--- config.mk ---
export PLATFORM = ihp-sg13g2
export DESIGN_NAME = mem_port_arbiter
export DESIGN_NICKNAME = d
export VERILOG_FILES = /design/src/rtl/mem_port_arbiter.sv
export SDC_FILE = /design/constraint.sdc
export NUM_CORES = 1
export LEC_CHECK = 0
export BUFFER_PORTS_ARGS = -buffer_cell sg13g2_buf_2
export CAP_MARGIN = 10
export CORE_MARGIN = 20
export CORE_UTILIZATION = 35
export DETAILED_ROUTE_END_ITERATION = 10
export PLACE_DENSITY = 0.62
export SETUP_SLACK_MARGIN = 0.3
export SYNTH_ARGS = -nofsm -noshare
export SYNTH_HDL_FRONTEND = slang
export SYNTH_SLANG_ARGS = --single-unit
--- constraint.sdc ---
create_clock -name clk_i -period 1.1 [get_ports clk_i]
set_clock_uncertainty 0.15 [all_clocks]
set_input_delay 0.165 -clock clk_i [delete_from_list [all_inputs] [get_ports clk_i]]
set_output_delay 0.165 -clock clk_i [all_outputs]
set_load 0.1 [all_outputs]
--- src/rtl/mem_port_arbiter.sv ---
// Shares one variable-latency memory between the fetch and data ports; optional ack timeout via MEM_ARB_TIMEOUT_EN.
// Latency: grant one edge after the request, port ack one edge after mem_ack_i; one RESP cycle before the next grant.
// Backpressure: a grant holds mem_req_o until mem_ack_i, and stall_o freezes the pipeline while any request is unacked.
module mem_port_arbiter #(
    parameter int ADDR_W       = 32,
    parameter int DATA_W       = 32,
    parameter int MAX_D_STREAK = 4,
    parameter int TIMEOUT      = 255
) (
    input  logic              clk_i,
    input  logic              rst_i,
    input  logic              if_req_i,
    input  logic [ADDR_W-1:0] if_addr_i,
    output logic [DATA_W-1:0] if_rdata_o,
    output logic              if_ack_o,
    input  logic              d_req_i,
    input  logic              d_we_i,
    input  logic [ADDR_W-1:0] d_addr_i,
    input  logic [DATA_W-1:0] d_wdata_i,
    output logic [DATA_W-1:0] d_rdata_o,
    output logic              d_ack_o,
    output logic              mem_req_o,
    output logic              mem_we_o,
    output logic [ADDR_W-1:0] mem_addr_o,
    output logic [DATA_W-1:0] mem_wdata_o,
    input  logic [DATA_W-1:0] mem_rdata_i,
    input  logic              mem_ack_i,
    output logic              stall_o,
    output logic              err_o
);

    typedef enum logic [1:0] {
        IDLE     = 2'd0,
        GRANT_IF = 2'd1,
        GRANT_D  = 2'd2,
        RESP     = 2'd3
    } state_t;

    localparam int STREAK_W = $clog2(MAX_D_STREAK + 1);

    state_t              state_q, state_d;
    logic [STREAK_W-1:0] d_streak_q, d_streak_d;
    logic                mem_req_q, mem_req_d;
    logic                mem_we_q, mem_we_d;
    logic [ADDR_W-1:0]   mem_addr_q, mem_addr_d;
    logic [DATA_W-1:0]   mem_wdata_q, mem_wdata_d;
    logic [DATA_W-1:0]   if_rdata_q, if_rdata_d;
    logic [DATA_W-1:0]   d_rdata_q, d_rdata_d;
    logic                if_ack_q, if_ack_d;
    logic                d_ack_q, d_ack_d;

    logic sel_data;
    logic sel_fetch;
    logic in_grant;
    logic timeout_hit;

    // Data wins ties until it has starved a waiting fetch MAX_D_STREAK times in a row.
    assign sel_data  = d_req_i && (!if_req_i || (d_streak_q < STREAK_W'(MAX_D_STREAK)));
    assign sel_fetch = if_req_i && !sel_data;
    assign in_grant  = (state_q == GRANT_IF) || (state_q == GRANT_D);

`ifdef MEM_ARB_TIMEOUT_EN
    localparam int CNT_RAW = $clog2(TIMEOUT + 1);
    localparam int CNT_W   = (CNT_RAW > 8) ? CNT_RAW : 8;

    logic [CNT_W-1:0] wait_cnt_q, wait_cnt_d;
    logic             err_q, err_d;

    assign timeout_hit = in_grant && (wait_cnt_q == CNT_W'(TIMEOUT - 1));

    always_comb begin
        wait_cnt_d = '0;
        err_d      = err_q;
        if (in_grant) begin
            wait_cnt_d = wait_cnt_q + CNT_W'(1);
        end
        if (timeout_hit && !mem_ack_i) begin
            err_d = 1'b1;
        end
    end

    always_ff @(posedge clk_i or negedge rst_i) begin
        if (!rst_i) begin
            wait_cnt_q <= '0;
            err_q      <= 1'b0;
        end else begin
            wait_cnt_q <= wait_cnt_d;
            err_q      <= err_d;
        end
    end

    assign err_o = err_q;
`else
    assign timeout_hit = 1'b0;
    assign err_o       = 1'b0;
`endif

    always_comb begin
        state_d     = state_q;
        d_streak_d  = d_streak_q;
        mem_req_d   = mem_req_q;
        mem_we_d    = mem_we_q;
        mem_addr_d  = mem_addr_q;
        mem_wdata_d = mem_wdata_q;
        if_rdata_d  = if_rdata_q;
        d_rdata_d   = d_rdata_q;
        if_ack_d    = 1'b0;
        d_ack_d     = 1'b0;

        unique case (state_q)
            IDLE: begin
                if (sel_data) begin
                    state_d     = GRANT_D;
                    mem_req_d   = 1'b1;
                    mem_we_d    = d_we_i;
                    mem_addr_d  = {d_addr_i[ADDR_W-1:2], 2'b00};
                    mem_wdata_d = d_wdata_i;
                    if (!if_req_i) begin
                        d_streak_d = '0;
                    end else if (d_streak_q != STREAK_W'(MAX_D_STREAK)) begin
                        d_streak_d = d_streak_q + STREAK_W'(1);
                    end
                end else if (sel_fetch) begin
                    state_d    = GRANT_IF;
                    mem_req_d  = 1'b1;
                    mem_we_d   = 1'b0;
                    mem_addr_d = {if_addr_i[ADDR_W-1:2], 2'b00};
                    d_streak_d = '0;
                end
            end
            GRANT_IF, GRANT_D: begin
                // A real ack wins over a timeout landing on the same cycle.
                if (mem_ack_i || timeout_hit) begin
                    state_d   = RESP;
                    mem_req_d = 1'b0;
                    if (state_q == GRANT_IF) begin
                        if_ack_d   = 1'b1;
                        if_rdata_d = mem_ack_i ? mem_rdata_i : '0;
                    end else begin
                        d_ack_d   = 1'b1;
                        d_rdata_d = mem_ack_i ? mem_rdata_i : '0;
                    end
                end
            end
            RESP: begin
                state_d = IDLE;
            end
            default: begin
                state_d = IDLE;
            end
        endcase
    end

    always_ff @(posedge clk_i or negedge rst_i) begin
        if (!rst_i) begin
            state_q     <= IDLE;
            d_streak_q  <= '0;
            mem_req_q   <= 1'b0;
            mem_we_q    <= 1'b0;
            mem_addr_q  <= '0;
            mem_wdata_q <= '0;
            if_rdata_q  <= '0;
            d_rdata_q   <= '0;
            if_ack_q    <= 1'b0;
            d_ack_q     <= 1'b0;
        end else begin
            state_q     <= state_d;
            d_streak_q  <= d_streak_d;
            mem_req_q   <= mem_req_d;
            mem_we_q    <= mem_we_d;
            mem_addr_q  <= mem_addr_d;
            mem_wdata_q <= mem_wdata_d;
            if_rdata_q  <= if_rdata_d;
            d_rdata_q   <= d_rdata_d;
            if_ack_q    <= if_ack_d;
            d_ack_q     <= d_ack_d;
        end
    end

    assign mem_req_o   = mem_req_q;
    assign mem_we_o    = mem_we_q;
    assign mem_addr_o  = mem_addr_q;
    assign mem_wdata_o = mem_wdata_q;
    assign if_rdata_o  = if_rdata_q;
    assign d_rdata_o   = d_rdata_q;
    assign if_ack_o    = if_ack_q;
    assign d_ack_o     = d_ack_q;

    assign stall_o = (if_req_i && !if_ack_q) || (d_req_i && !d_ack_q);

endmodule

* Word-level counts from Yosys, hierarchy flattened
Index checks and enable logic that the tools add are counted.
W data, S select, Z words.
** Cells by class
- Add/sub/neg operators :: 1
- $lt $le $gt $ge :: 1
- Eq/ne operators :: 7
- Multiplexer cells :: 22
- Bitwise logic cells :: 1
- Reduce and logical (&&, ||, !) cells :: 21
** Operators by type and width (count)
- $mux W32 :: 2
- $mux W3 :: 4
- $reduce_and A3 Y1 :: 4
- $mux W1 :: 11
- $mux W2 :: 3
- $ne A3 B3 Y1 const B :: 2
- $pmux W2 S3 :: 1
- $reduce_and A2 Y1 :: 3
- $eq A2 B2 Y1 const B :: 2
- $logic_and A1 B1 Y1 :: 4
- $logic_not A1 Y1 :: 4
- $reduce_bool A2 Y1 :: 2
- $add A3 B1 Y3 const B :: 1
- $lt A3 B3 Y1 const B :: 1
- $ne A3 B2 Y1 const B :: 1
- $eq A2 B1 Y1 const B :: 1
- $logic_not A2 Y1 :: 1
- $logic_or A1 B1 Y1 :: 2
- $ne A2 B2 Y1 const B :: 1
- $pmux W1 S2 :: 1
- $reduce_or A2 Y1 :: 1
- $not A1 Y1 :: 1
** Storage, ports and cells
- Register bits after elaboration :: 137
- Output and inout bits :: 134
- Word-level logic and storage cells :: 63

* Depth between registers and ports, before layout
Gate-level depths: netlist of run 1.
- Depth in word-level cells :: 8
- Mapped depth :: 6
- Gate-level depth less buffers :: 3

* Worst setup path before layout of run 1
OpenSTA, ideal clock, no wires.
- Kind :: reg-to-output
- Start :: register if_ack_q, in the netlist if_ack_o
- End :: output stall_o
- Data arrival time :: 1.258 ns
- Required time :: 0.785 ns
- Path slack :: -0.473 ns
- Stages on the path, launching flop included :: 2
- Path buffers :: 0
- Cells stage by stage :: dfrbpq_1 -> o21ai_1
** On the way
- Longest elaborated chain between the ends :: 3
** Ends and longest elaborated chain
- start, declared :: RTL line 49 : logic if_ack_q, if_ack_d;
- start signal, assigned :: RTL line 175 : if_ack_q <= if_ack_d;
- $logic_not A1 Y1 :: RTL line 189 : assign stall_o = (if_req_i && !if_ack_q) || (d_req_i && !d_ack_q);
- $logic_and A1 B1 Y1 :: RTL line 189
- $logic_or A1 B1 Y1 :: RTL line 189
- end, declared :: RTL line 28 : output logic stall_o,
Every way passes these cells.

* Final worst setup path of run 1
Same ends and word-level chain as after synthesis.

==> metrics, run 1 <==
Crit path arrival time=950 ps; Worst Setup End Kind=output pin; Cell Int Power=27,500 µW; final hold viol count=6; Hold Path Depth=4; total track usage=0.109; CTS buffer count=49; Slew Limit Fails=0; Layout Nets=1,236; total die area=46,200 µm²; Placer Congestion=0.614; CP delay by family, top=compound AO/OA/AOI/OAI gates; H-tree depth=5; MaxCap Viol Count=0; DR WL Metal4=1780 µm; combinational share of power=0.561; Max Clock Freq=793 MHz; proportion of layout cells with a drive suffix above 1=0.480; register area share after synthesis=0.617; Root Buffer=buf_8; Die Height=215 µm; IO Port Bufs=260; first-pass GRT wire length=54,900 µm; Synth cell types=26; Final Cycle Share=1.15; Cell Area, Synth=10,700 µm²; storage element area=6850 µm²; most frequent cells in the layout=177 x buf_1, 160 x buf_16, 144 x buf_2; final worst setup slack=-161 ps; sw frac=0.366; per-cell routed wire length=39.6 µm; cells after synthesis=462; Metal2 wire length=24,400 µm; GR Util Metal2=0.292; P_sw=15,900 µW; diode count=0; WS Path Type=flip-flop to output pin; mean post-synth cell area=23.2 µm²; CP Buf/Inv Count=1; num rows=45; initial core utilization=0.361; routed length on Metal3=17,700 µm; Final min period=1260 ps; DR vias=6,599; status=complete, but fails checks; sequential share of power=0.291; drc violations=0; area of the multi-input gates=3370 µm²; Core Region=29,700 µm²; R2R depth=5; # fillers=834; CP max FO=2; Overall Power=43,300 µW; commonest non-fill, non-tap cell in the layout=buf_1; drt via density=5.95; Hold WC Path Type=input pin to flip-flop; Leakage=0.760 µW; Clock power frac=0.148; worst-path cell chain=o21ai_1 -> buf_16; CTS tree=done; Layout area overhead=125%; DR pass1 iterations=5; final setup fails=45; failing checks=negative hold slack, max-fanout violations, negative setup slack; #FFs+latches synth=135; post-DP HPWL=22,200 µm; Slew @ Worst Pin=274 ps; Top Usage Layer GRT=Metal2; GRT overflow=0; initial antenna violation count=0; data required time of the worst path=780 ps; worst skew pair latency=370 ps; Metal3 layer usage reported by global route=0.159; die width=215 µm; Worst VDD drop=16.2 mV; Metal4 Use GR=0.00154; synthesis warning total=1; WP depth=2; Sink Count=135; clock slew seen by the registers of the worst setup and hold paths=30 ps; CP max stage delay=230 ps; Routed Antenna Nets=0; slowest CP cell=o21ai_1; num tapcells=0; max-fanout violation count=1; WHS=-49.8 ps; max_slew headroom=0.891; vias in the first global route=6,452; RSZ-0062 raised after global routing=true; crit start category=flip-flop; Iteration-0 DRC Markers=450; Total Wirelength=43,900 µm; total power divided by cell area=1790 nW/µm²; largest net degree at the start of global routing=17; CTS max path bufs=3; I/O pin cnt=268
==> layer usage <==
| metal | part of all wire | vias up |
|---|---|---|
| Metal3 | 0.40 | 268 |
| Metal4 | 0.041 | 8 |
| Metal2 | 0.56 | 3274 |
| Metal5 | 0.00089 | - |
| Metal1 | - | 3049 |
==> cells by family (layout without fill, tap and decap cells) <==
kind of cell           after synthesis  after routing  share of synthesized area
AO/OA/AOI/OAI                      102            102                      0.107
XOR/XNOR                             1              1                    0.00135
buffers and inverters               78            724                     0.0694
flip-flops                         135            135                      0.617
multiplexers                        96             96                      0.162
other                                1              3                   0.000677
AND/OR/NAND/NOR                     49             49                     0.0420
==> sequential cells by signal (all words and copies together) (netlist names) <==
signal and count:
d_streak_q 3, if_rdata_o 32, state_q 2, mem_req_o 1, d_ack_o 1, mem_wdata_o 32, mem_addr_o 30, d_rdata_o 32
if_ack_o 1, mem_we_o 1
==> worst register-to-register path, delay by kind of cell (launching register included) <==
family	cells	stage delay, ps
AND/OR/NAND/NOR	2	280
multiplexers	1	190
buffers and inverters	2	240
flip-flops	1	190
==> cell type report <==
cell class | instances | share of cell area
Clock inverter | 7 | 0.00158
Inverter | 35 | 0.00826
Tie cell | 3 | 0.000901
Multi-Input combinational cell | 248 | 0.140
Clock buffer | 52 | 0.0632
Sequential cell | 135 | 0.284
Timing Repair Buffer | 630 | 0.503
==> worst paths after layout <==
check                               startpoint               to  slack (ps)
worst max-delay path                  if_ack_o          stall_o        -160
worst min-delay path                  if_req_i    d_streak_q[0]         -50
worst max register to register      state_q[0]  mem_wdata_o[27]         -70
worst min register to register  mem_addr_o[23]   mem_addr_o[23]         180
max in group asynchronous                rst_i    d_rdata_o[18]         320
min in group asynchronous                rst_i  mem_wdata_o[19]          30
==> cell usage after synthesis (all sizes together) <==
master	n	area [µm²]
a221oi	30	435
nand2b	1	9.07
a21o	2	25.4
a21oi	3	27.2
and2	31	281
or2	2	18.1
o21ai	37	336
nor3	4	43.5
buf	43	552
nand3b	2	25.4
a22oi	30	325
mux2	96	1740
nand3	1	9.07
nor2	1	7.26
tielo	1	7.26
dfrbpq	135	6610
inv	35	192
nor2b	3	27.2
nand2	4	29.0
xnor2	1	14.5
==> power groups by stage <==
stage,registers (µW),clock network (µW),logic (µW)
after floorplan,18700,0,2980
after global placement,10800,0,13700
after detailed placement,10900,0,13800
after CTS,12200,6260,21500
after global routing,12700,6730,24900
final,12600,6420,24300
==> per-stage QoR <==
| stage | setup TNS, ps | cells | area, µm² | utilization | setup WS [ps] |
|---|---|---|---|---|---|
| floorplan | -306 | 464 | 11000 | - | -306 |
| CTS | -1030 | 1038 | 22500 | 0.758 | -184 |
| finish | -1070 | 1110 | 24200 | 0.813 | -161 |
| global placement | -269 | 788 | 14000 | 0.472 | -36.4 |
| detailed placement | -970 | 788 | 14000 | 0.472 | -69.1 |
| global route | -5780 | 1110 | 24200 | 0.813 | -247 |
==> timing repair <==
action | CTS | global route
hold buffers | 111 | 1
endpoints found under the setup margin | 266 | 271
setup buffers | 80 | 71
resized for setup | 525 | 61
pin swaps | 14 | 28
hold endpoints to repair | 139 | 11
Power figures use the tool's default switching activity.
==> run 2, diff against run 1 <==
--- a/config.mk
+++ b/config.mk
@@ -9,6 +9,7 @@
 export CAP_MARGIN = 10
 export CORE_MARGIN = 20
 export CORE_UTILIZATION = 35
+export CTS_BUF_LIST = sg13g2_buf_2
 export DETAILED_ROUTE_END_ITERATION = 10
 export PLACE_DENSITY = 0.62
 export SETUP_SLACK_MARGIN = 0.3
==> metrics, run 2 (synthesis gave the netlist of run 1 again) <==
# fillers=928 (was 834); first-pass GRT wire length=56,600 µm (was 54,900 µm); max_slew headroom=0.900 (was 0.891); RSZ-0062 raised after global routing=true (unchanged); Hold Path Depth=5 (was 4); final hold viol count=0 (was 6); Layout area overhead=114% (was 125%); DR pass1 iterations=4 (was 5); Final min period=1300 ps (was 1260 ps); total track usage=0.113 (was 0.109); storage element area=6850 µm² (about the same); Worst R2R Setup Slack=-20 ps (was -70 ps); vias in the first global route=6,613 (was 6,452); Crit path arrival time=980 ps (was 950 ps); proportion of layout cells with a drive suffix above 1=0.480 (about the same); clock slew seen by the registers of the worst setup and hold paths=70 ps (was 30 ps); MaxCap Viol Count=0 (unchanged); CTS buffer count=49 (unchanged); Placer Congestion=0.614 (unchanged); initial antenna violation count=0 (unchanged); Max Clock Freq=771 MHz (was 793 MHz); initial core utilization=0.361 (unchanged); Worst VDD drop=18.5 mV (was 16.2 mV); Sink Count=135 (unchanged); IO Port Bufs=260 (unchanged); crit start category=flip-flop (unchanged); Iteration-0 DRC Markers=452 (was 450); Die Height=215 µm (unchanged); most frequent cells in the layout=200 x buf_2, 162 x buf_1, 133 x dfrbpq_2 (was 177 x buf_1, 160 x buf_16, 144 x buf_2); Core Region=29,700 µm² (unchanged); final worst setup slack=-198 ps (was -161 ps); total power divided by cell area=1680 nW/µm² (was 1790 nW/µm²); Hold WC Path Type=input pin to flip-flop (unchanged); commonest non-fill, non-tap cell in the layout=buf_2 (was buf_1); Total Wirelength=43,000 µm (was 43,900 µm); WS Path Type=flip-flop to output pin (unchanged); Worst Setup End Kind=output pin (unchanged); die width=215 µm (unchanged); status=complete, but fails checks (unchanged); R2R depth=6 (was 5); setup TNS=-347 ps (was -1070 ps); Final Cycle Share=1.18 (was 1.15); drt via density=5.84 (was 5.95); num tapcells=0 (unchanged); area of the multi-input gates=3370 µm² (about the same); DR vias=6,540 (was 6,599); Root Buffer=buf_2 (was buf_8); failing checks=max-fanout violations, negative setup slack (was negative hold slack, max-fanout violations, negative setup slack); num rows=45 (unchanged); CTS tree=done (unchanged); H-tree depth=5 (unchanged); max-fanout violation count=1 (unchanged); Routed Antenna Nets=0 (unchanged); per-cell routed wire length=38.4 µm (was 39.6 µm); drc violations=0 (unchanged); diode count=0 (unchanged); Slew @ Worst Pin=250 ps (was 274 ps); CP max FO=2 (unchanged); Slew Limit Fails=0 (unchanged); Leakage=0.793 µW (was 0.760 µW); total die area=46,200 µm² (unchanged); pre-CTS WS=-69.1 ps (unchanged); RR Startpoint=state_q[1] (was state_q[0]); GRT overflow=0 (unchanged); hold path endpoint=mem_we_o (was d_streak_q[0]); worst skew pair latency=420 ps (was 370 ps); FF-to-FF End=mem_addr_o[19] (was mem_wdata_o[27]); Hold Crit Start=d_req_i (was if_req_i); data required time of the worst path=780 ps (about the same); final setup fails=13 (was 45); Layout Nets=1,245 (was 1,236); CTS max path bufs=3 (unchanged); I/O pin cnt=268 (unchanged); post-DP HPWL=22,200 µm (unchanged); largest net degree at the start of global routing=17 (unchanged)
run 2: area by class of cell:
cell class,count,share of cell area
Clock inverter,7,0.00166
Inverter,35,0.00870
Tie cell,3,0.000949
Sequential cell,135,0.299
Timing Repair Buffer,639,0.522
Multi-Input combinational cell,248,0.147
Clock buffer,52,0.0206
run 2: critical path, cell delays in order, from the launching register on:
cell and delay [ps]:
dfrbpq_2 200, nand2b_1 80, o21ai_1 120, buf_16 160
run 2: repair_timing:
item / in CTS / in global routing
pin swaps: 21 / 18
gates resized for setup: 539 / 31
setup buffers: 74 / 65
hold buffers: 131 / 3
endpoints found under the hold margin: 155 / 17
setup endpoints to repair: 266 / 313
cloned: 0 / 0
run 2: per-layer routing:
metal | up-vias | GRT usage | wire length (µm)
Metal1 | 3056 | - | -
Metal2 | 3255 | 0.299 | 24100
Metal3 | 229 | 0.165 | 17400
Metal4 | 0 | 0.00193 | 1450
Metal5 | - | 0 | 0
run 2: how the worst max path moves through the flow:
stage | cells after the start | to | startpoint | slack, ps
6_report | 3 | stall_o | d_ack_o | -200
3_5_place_dp | 5 | mem_addr_o[20] | state_q[0] | -70
2_1_floorplan | 1 | stall_o | if_ack_o | -310
3_3_place_gp | 6 | mem_wdata_o[25] | if_req_i | -40
5_1_grt | 3 | stall_o | d_ack_o | -340
4_1_cts | 2 | stall_o | if_ack_o | -270
run 2: through the flow:
| stage | utilization | hold WS (ps) | total power (µW) | instances | area, µm² |
|---|---|---|---|---|---|
| 2_1_floorplan | - | 112 | 21700 | 464 | 11000 |
| 3_3_place_gp | 0.472 | 136 | 24500 | 788 | 14000 |
| 3_5_place_dp | 0.472 | 137 | 24700 | 788 | 14000 |
| 4_1_cts | 0.740 | -65.5 | 36200 | 1052 | 22000 |
| 5_1_grt | 0.772 | -32.7 | 39400 | 1119 | 22900 |
| 6_report | 0.772 | 4.16 | 38400 | 1119 | 22900 |
run 2: power breakdown:
| part | switching, µW | internal, µW |
|---|---|---|
| clock network | 1490 | 951 |
| logic | 11600 | 12000 |
| registers | 2030 | 10400 |
==> run 3, diff against run 2 <==
--- a/config.mk
+++ b/config.mk
@@ -11,7 +11,7 @@
 export CORE_UTILIZATION = 35
 export CTS_BUF_LIST = sg13g2_buf_2
 export DETAILED_ROUTE_END_ITERATION = 10
-export PLACE_DENSITY = 0.62
+export PLACE_DENSITY = 0.59
 export SETUP_SLACK_MARGIN = 0.3
 export SYNTH_ARGS = -nofsm -noshare
 export SYNTH_HDL_FRONTEND = slang
==> constraint.sdc (replaced) <==
create_clock -name clk_i -period 1.7 [get_ports clk_i]
set_clock_uncertainty 0.15 [all_clocks]
set_input_delay 0.255 -clock clk_i [delete_from_list [all_inputs] [get_ports clk_i]]
set_output_delay 0.255 -clock clk_i [all_outputs]
set_load 0.1 [all_outputs]
==> metrics, run 3 (synthesis gave the netlist of run 1 again) <==
status=complete, but fails checks (unchanged); failing checks=max-fanout violations (was max-fanout violations, negative setup slack); initial core utilization=0.361 (unchanged); slowest CP cell=dfrbpq_2 (unchanged); post-DP HPWL=22,100 µm (was 22,200 µm); proportion of layout cells with a drive suffix above 1=0.356 (was 0.480); diode count=0 (unchanged); max_slew headroom=0.886 (was 0.900); Slew Limit Fails=0 (unchanged); CTS tree=done (unchanged); commonest non-fill, non-tap cell in the layout=buf_2 (unchanged); final core occ=0.538 (was 0.772); Cell Int Power=9200 µW (was 23,300 µW); MaxCap Viol Count=0 (unchanged); Placed Cells=769 (was 788); CP delay by family, top=flip-flops (unchanged); IO Port Bufs=260 (unchanged); CP Buf/Inv Count=1 (unchanged); combinational share of power=0.512 (was 0.614); RR Startpoint=state_q[0] (was state_q[1]); CP max stage delay=190 ps (was 200 ps); total die area=46,200 µm² (unchanged); RSZ-0062 raised after global routing=true (unchanged); Final min period=1350 ps; Hold WC Path Type=input pin to flip-flop (unchanged); CP max FO=2 (unchanged); Overall Power=17,200 µW (was 38,400 µW); CTS max path bufs=3 (unchanged); Routed Antenna Nets=0 (unchanged); Iteration-0 DRC Markers=217 (was 452); final setup fails=0 (was 13); per-cell routed wire length=31.0 µm (was 38.4 µm); max-fanout violation count=1 (unchanged); Die Height=215 µm (unchanged); Layout area overhead=49.0% (was 114%); total track usage=0.0840 (was 0.113); WS Path Type=flip-flop to output pin (unchanged); CP startpoint=d_ack_o (unchanged); num tapcells=0 (unchanged); I/O pin cnt=268 (unchanged); worst-path cell chain=nand2b_1 -> o21ai_1 -> buf_8 (was nand2b_1 -> o21ai_1 -> buf_16); WP depth=3 (unchanged); P_sw=7950 µW (was 15,100 µW); initial antenna violation count=0 (unchanged); FF-to-FF End=mem_addr_o[6] (was mem_addr_o[19]); largest net degree at the start of global routing=17 (unchanged); GRT overflow=0 (unchanged); die width=215 µm (unchanged); first-pass GRT wire length=43,400 µm (was 56,600 µm); DR WL Metal4=1030 µm (was 1450 µm); Final Cycle Share=0.795; total power divided by cell area=1070 nW/µm² (was 1680 nW/µm²); DR vias=5,360 (was 6,540); Slew @ Worst Pin=285 ps (was 250 ps); sequential share of power=0.408 (was 0.323); sw frac=0.464 (was 0.393); final hold viol count=0 (unchanged); crit start category=flip-flop (unchanged); DR pass1 iterations=4 (unchanged); worst skew pair latency=450 ps (was 420 ps); num rows=45 (unchanged); Metal2 wire length=16,000 µm (was 24,100 µm); Worst R2R Setup Slack=420 ps (was -20 ps); Total Wirelength=29,700 µm (was 43,000 µm); Clock power frac=0.080 (was 0.063); routed length on Metal3=12,700 µm (was 17,400 µm); CTS buffer count=49 (unchanged); Root Buffer=buf_2 (unchanged); clock slew seen by the registers of the worst setup and hold paths=60 ps (was 70 ps); Finished Layout Cells=958 (was 1,119); Layout Nets=1,086 (was 1,245); Max Clock Freq=740 MHz; Hold Path Depth=4 (was 5); H-tree depth=5 (unchanged); Worst Setup End Kind=output pin (unchanged); vias in the first global route=5,866 (was 6,613); Setup crit end=stall_o (unchanged); Worst VDD drop=8.01 mV (was 18.5 mV); drt via density=5.59 (was 5.84); Sink Count=135 (unchanged); drc violations=0 (unchanged); most frequent cells in the layout=326 x buf_2, 133 x dfrbpq_1, 130 x dlygate4sd3_1 (was 200 x buf_2, 162 x buf_1, 133 x dfrbpq_2); R2R depth=6 (unchanged); data required time of the worst path=1290 ps (was 780 ps); Core Region=29,700 µm² (unchanged); Placer Congestion=0.589 (was 0.614); setup TNS=0 ps (was -347 ps); Crit path arrival time=950 ps (was 980 ps); Leakage=0.994 µW (was 0.793 µW)
-- run 3: changes by cell type in the layout (fill, tap and decap cells not counted), moves of 7 or more --
| cell | delta |
|---|---|
| buf_16 | -127 |
| buf_4 | -7 |
| buf_2 | +126 |
| buf_8 | -53 |
| buf_1 | -97 |
| dfrbpq_1 | +131 |
| dfrbpq_2 | -131 |
-- run 3: how the worst min path moves through the flow --
stage | from | slack, ps | end
2_1_floorplan | d_streak_q[1] | 140 | d_streak_q[1]
3_3_place_gp | mem_addr_o[14] | 140 | mem_addr_o[14]
3_5_place_dp | mem_addr_o[12] | 140 | mem_addr_o[12]
4_1_cts | d_addr_i[2] | 0.8 | mem_addr_o[2]
5_1_grt | d_addr_i[6] | 10 | mem_addr_o[6]
6_report | if_req_i | 20 | d_streak_q[1]
-- run 3: metrics by stage --
stage,hold WS (ps),instance area (µm²),setup WS (ps)
after floorplan,139,10800,204
after global placement,136,13300,219
after detailed placement,141,13300,196
after CTS,0.843,15800,305
after global routing,12.2,16000,246
final,23.0,16000,349
-- run 3: routing by layer --
metal / GRT usage / share of wire
Metal2: 0.217 / 0.54
Metal3: 0.127 / 0.43
Metal4: 0.00251 / 0.035
Metal5: 0 / 0.00020
-- run 3: repair_timing --
item | 4_1_cts | 5_1_grt
setup buffers | 0 | 2
gates resized for setup | 2 | 5
setup endpoints to repair | 1 | 25
hold buffers | 123 | 7
pin swaps | 0 | 1
hold endpoints to repair | 130 | 7
-- run 3: tightest hold or removal path: cells and delay by family --
kind | cells | cell delay [ps]
AND/OR/NAND/NOR | 1 | 80
AO/OA/AOI/OAI | 2 | 150
buffers and inverters | 1 | 100
-- run 3: area by class of cell --
type                    instances  area (µm²)
multi-input cells             248        3360
repair buffers                480        5280
tie cells                       3        21.8
clock buffers                  50         454
fillers                      1585       13700
clock inverters                 7        38.1
flip-flops and latches        135        6620
inverters                      35         205
-- run 3: power by group through the flow --
| stage | Combinational (µW) | Clock, µW | Sequential, µW |
|---|---|---|---|
| 6_report | 8780 | 1380 | 6990 |
| 5_1_grt | 9100 | 1570 | 7110 |
| 4_1_cts | 8780 | 1410 | 7010 |
| 3_5_place_dp | 8600 | 0 | 7040 |
| 3_3_place_gp | 8530 | 0 | 7020 |
| 2_1_floorplan | 1710 | 0 | 12100 |
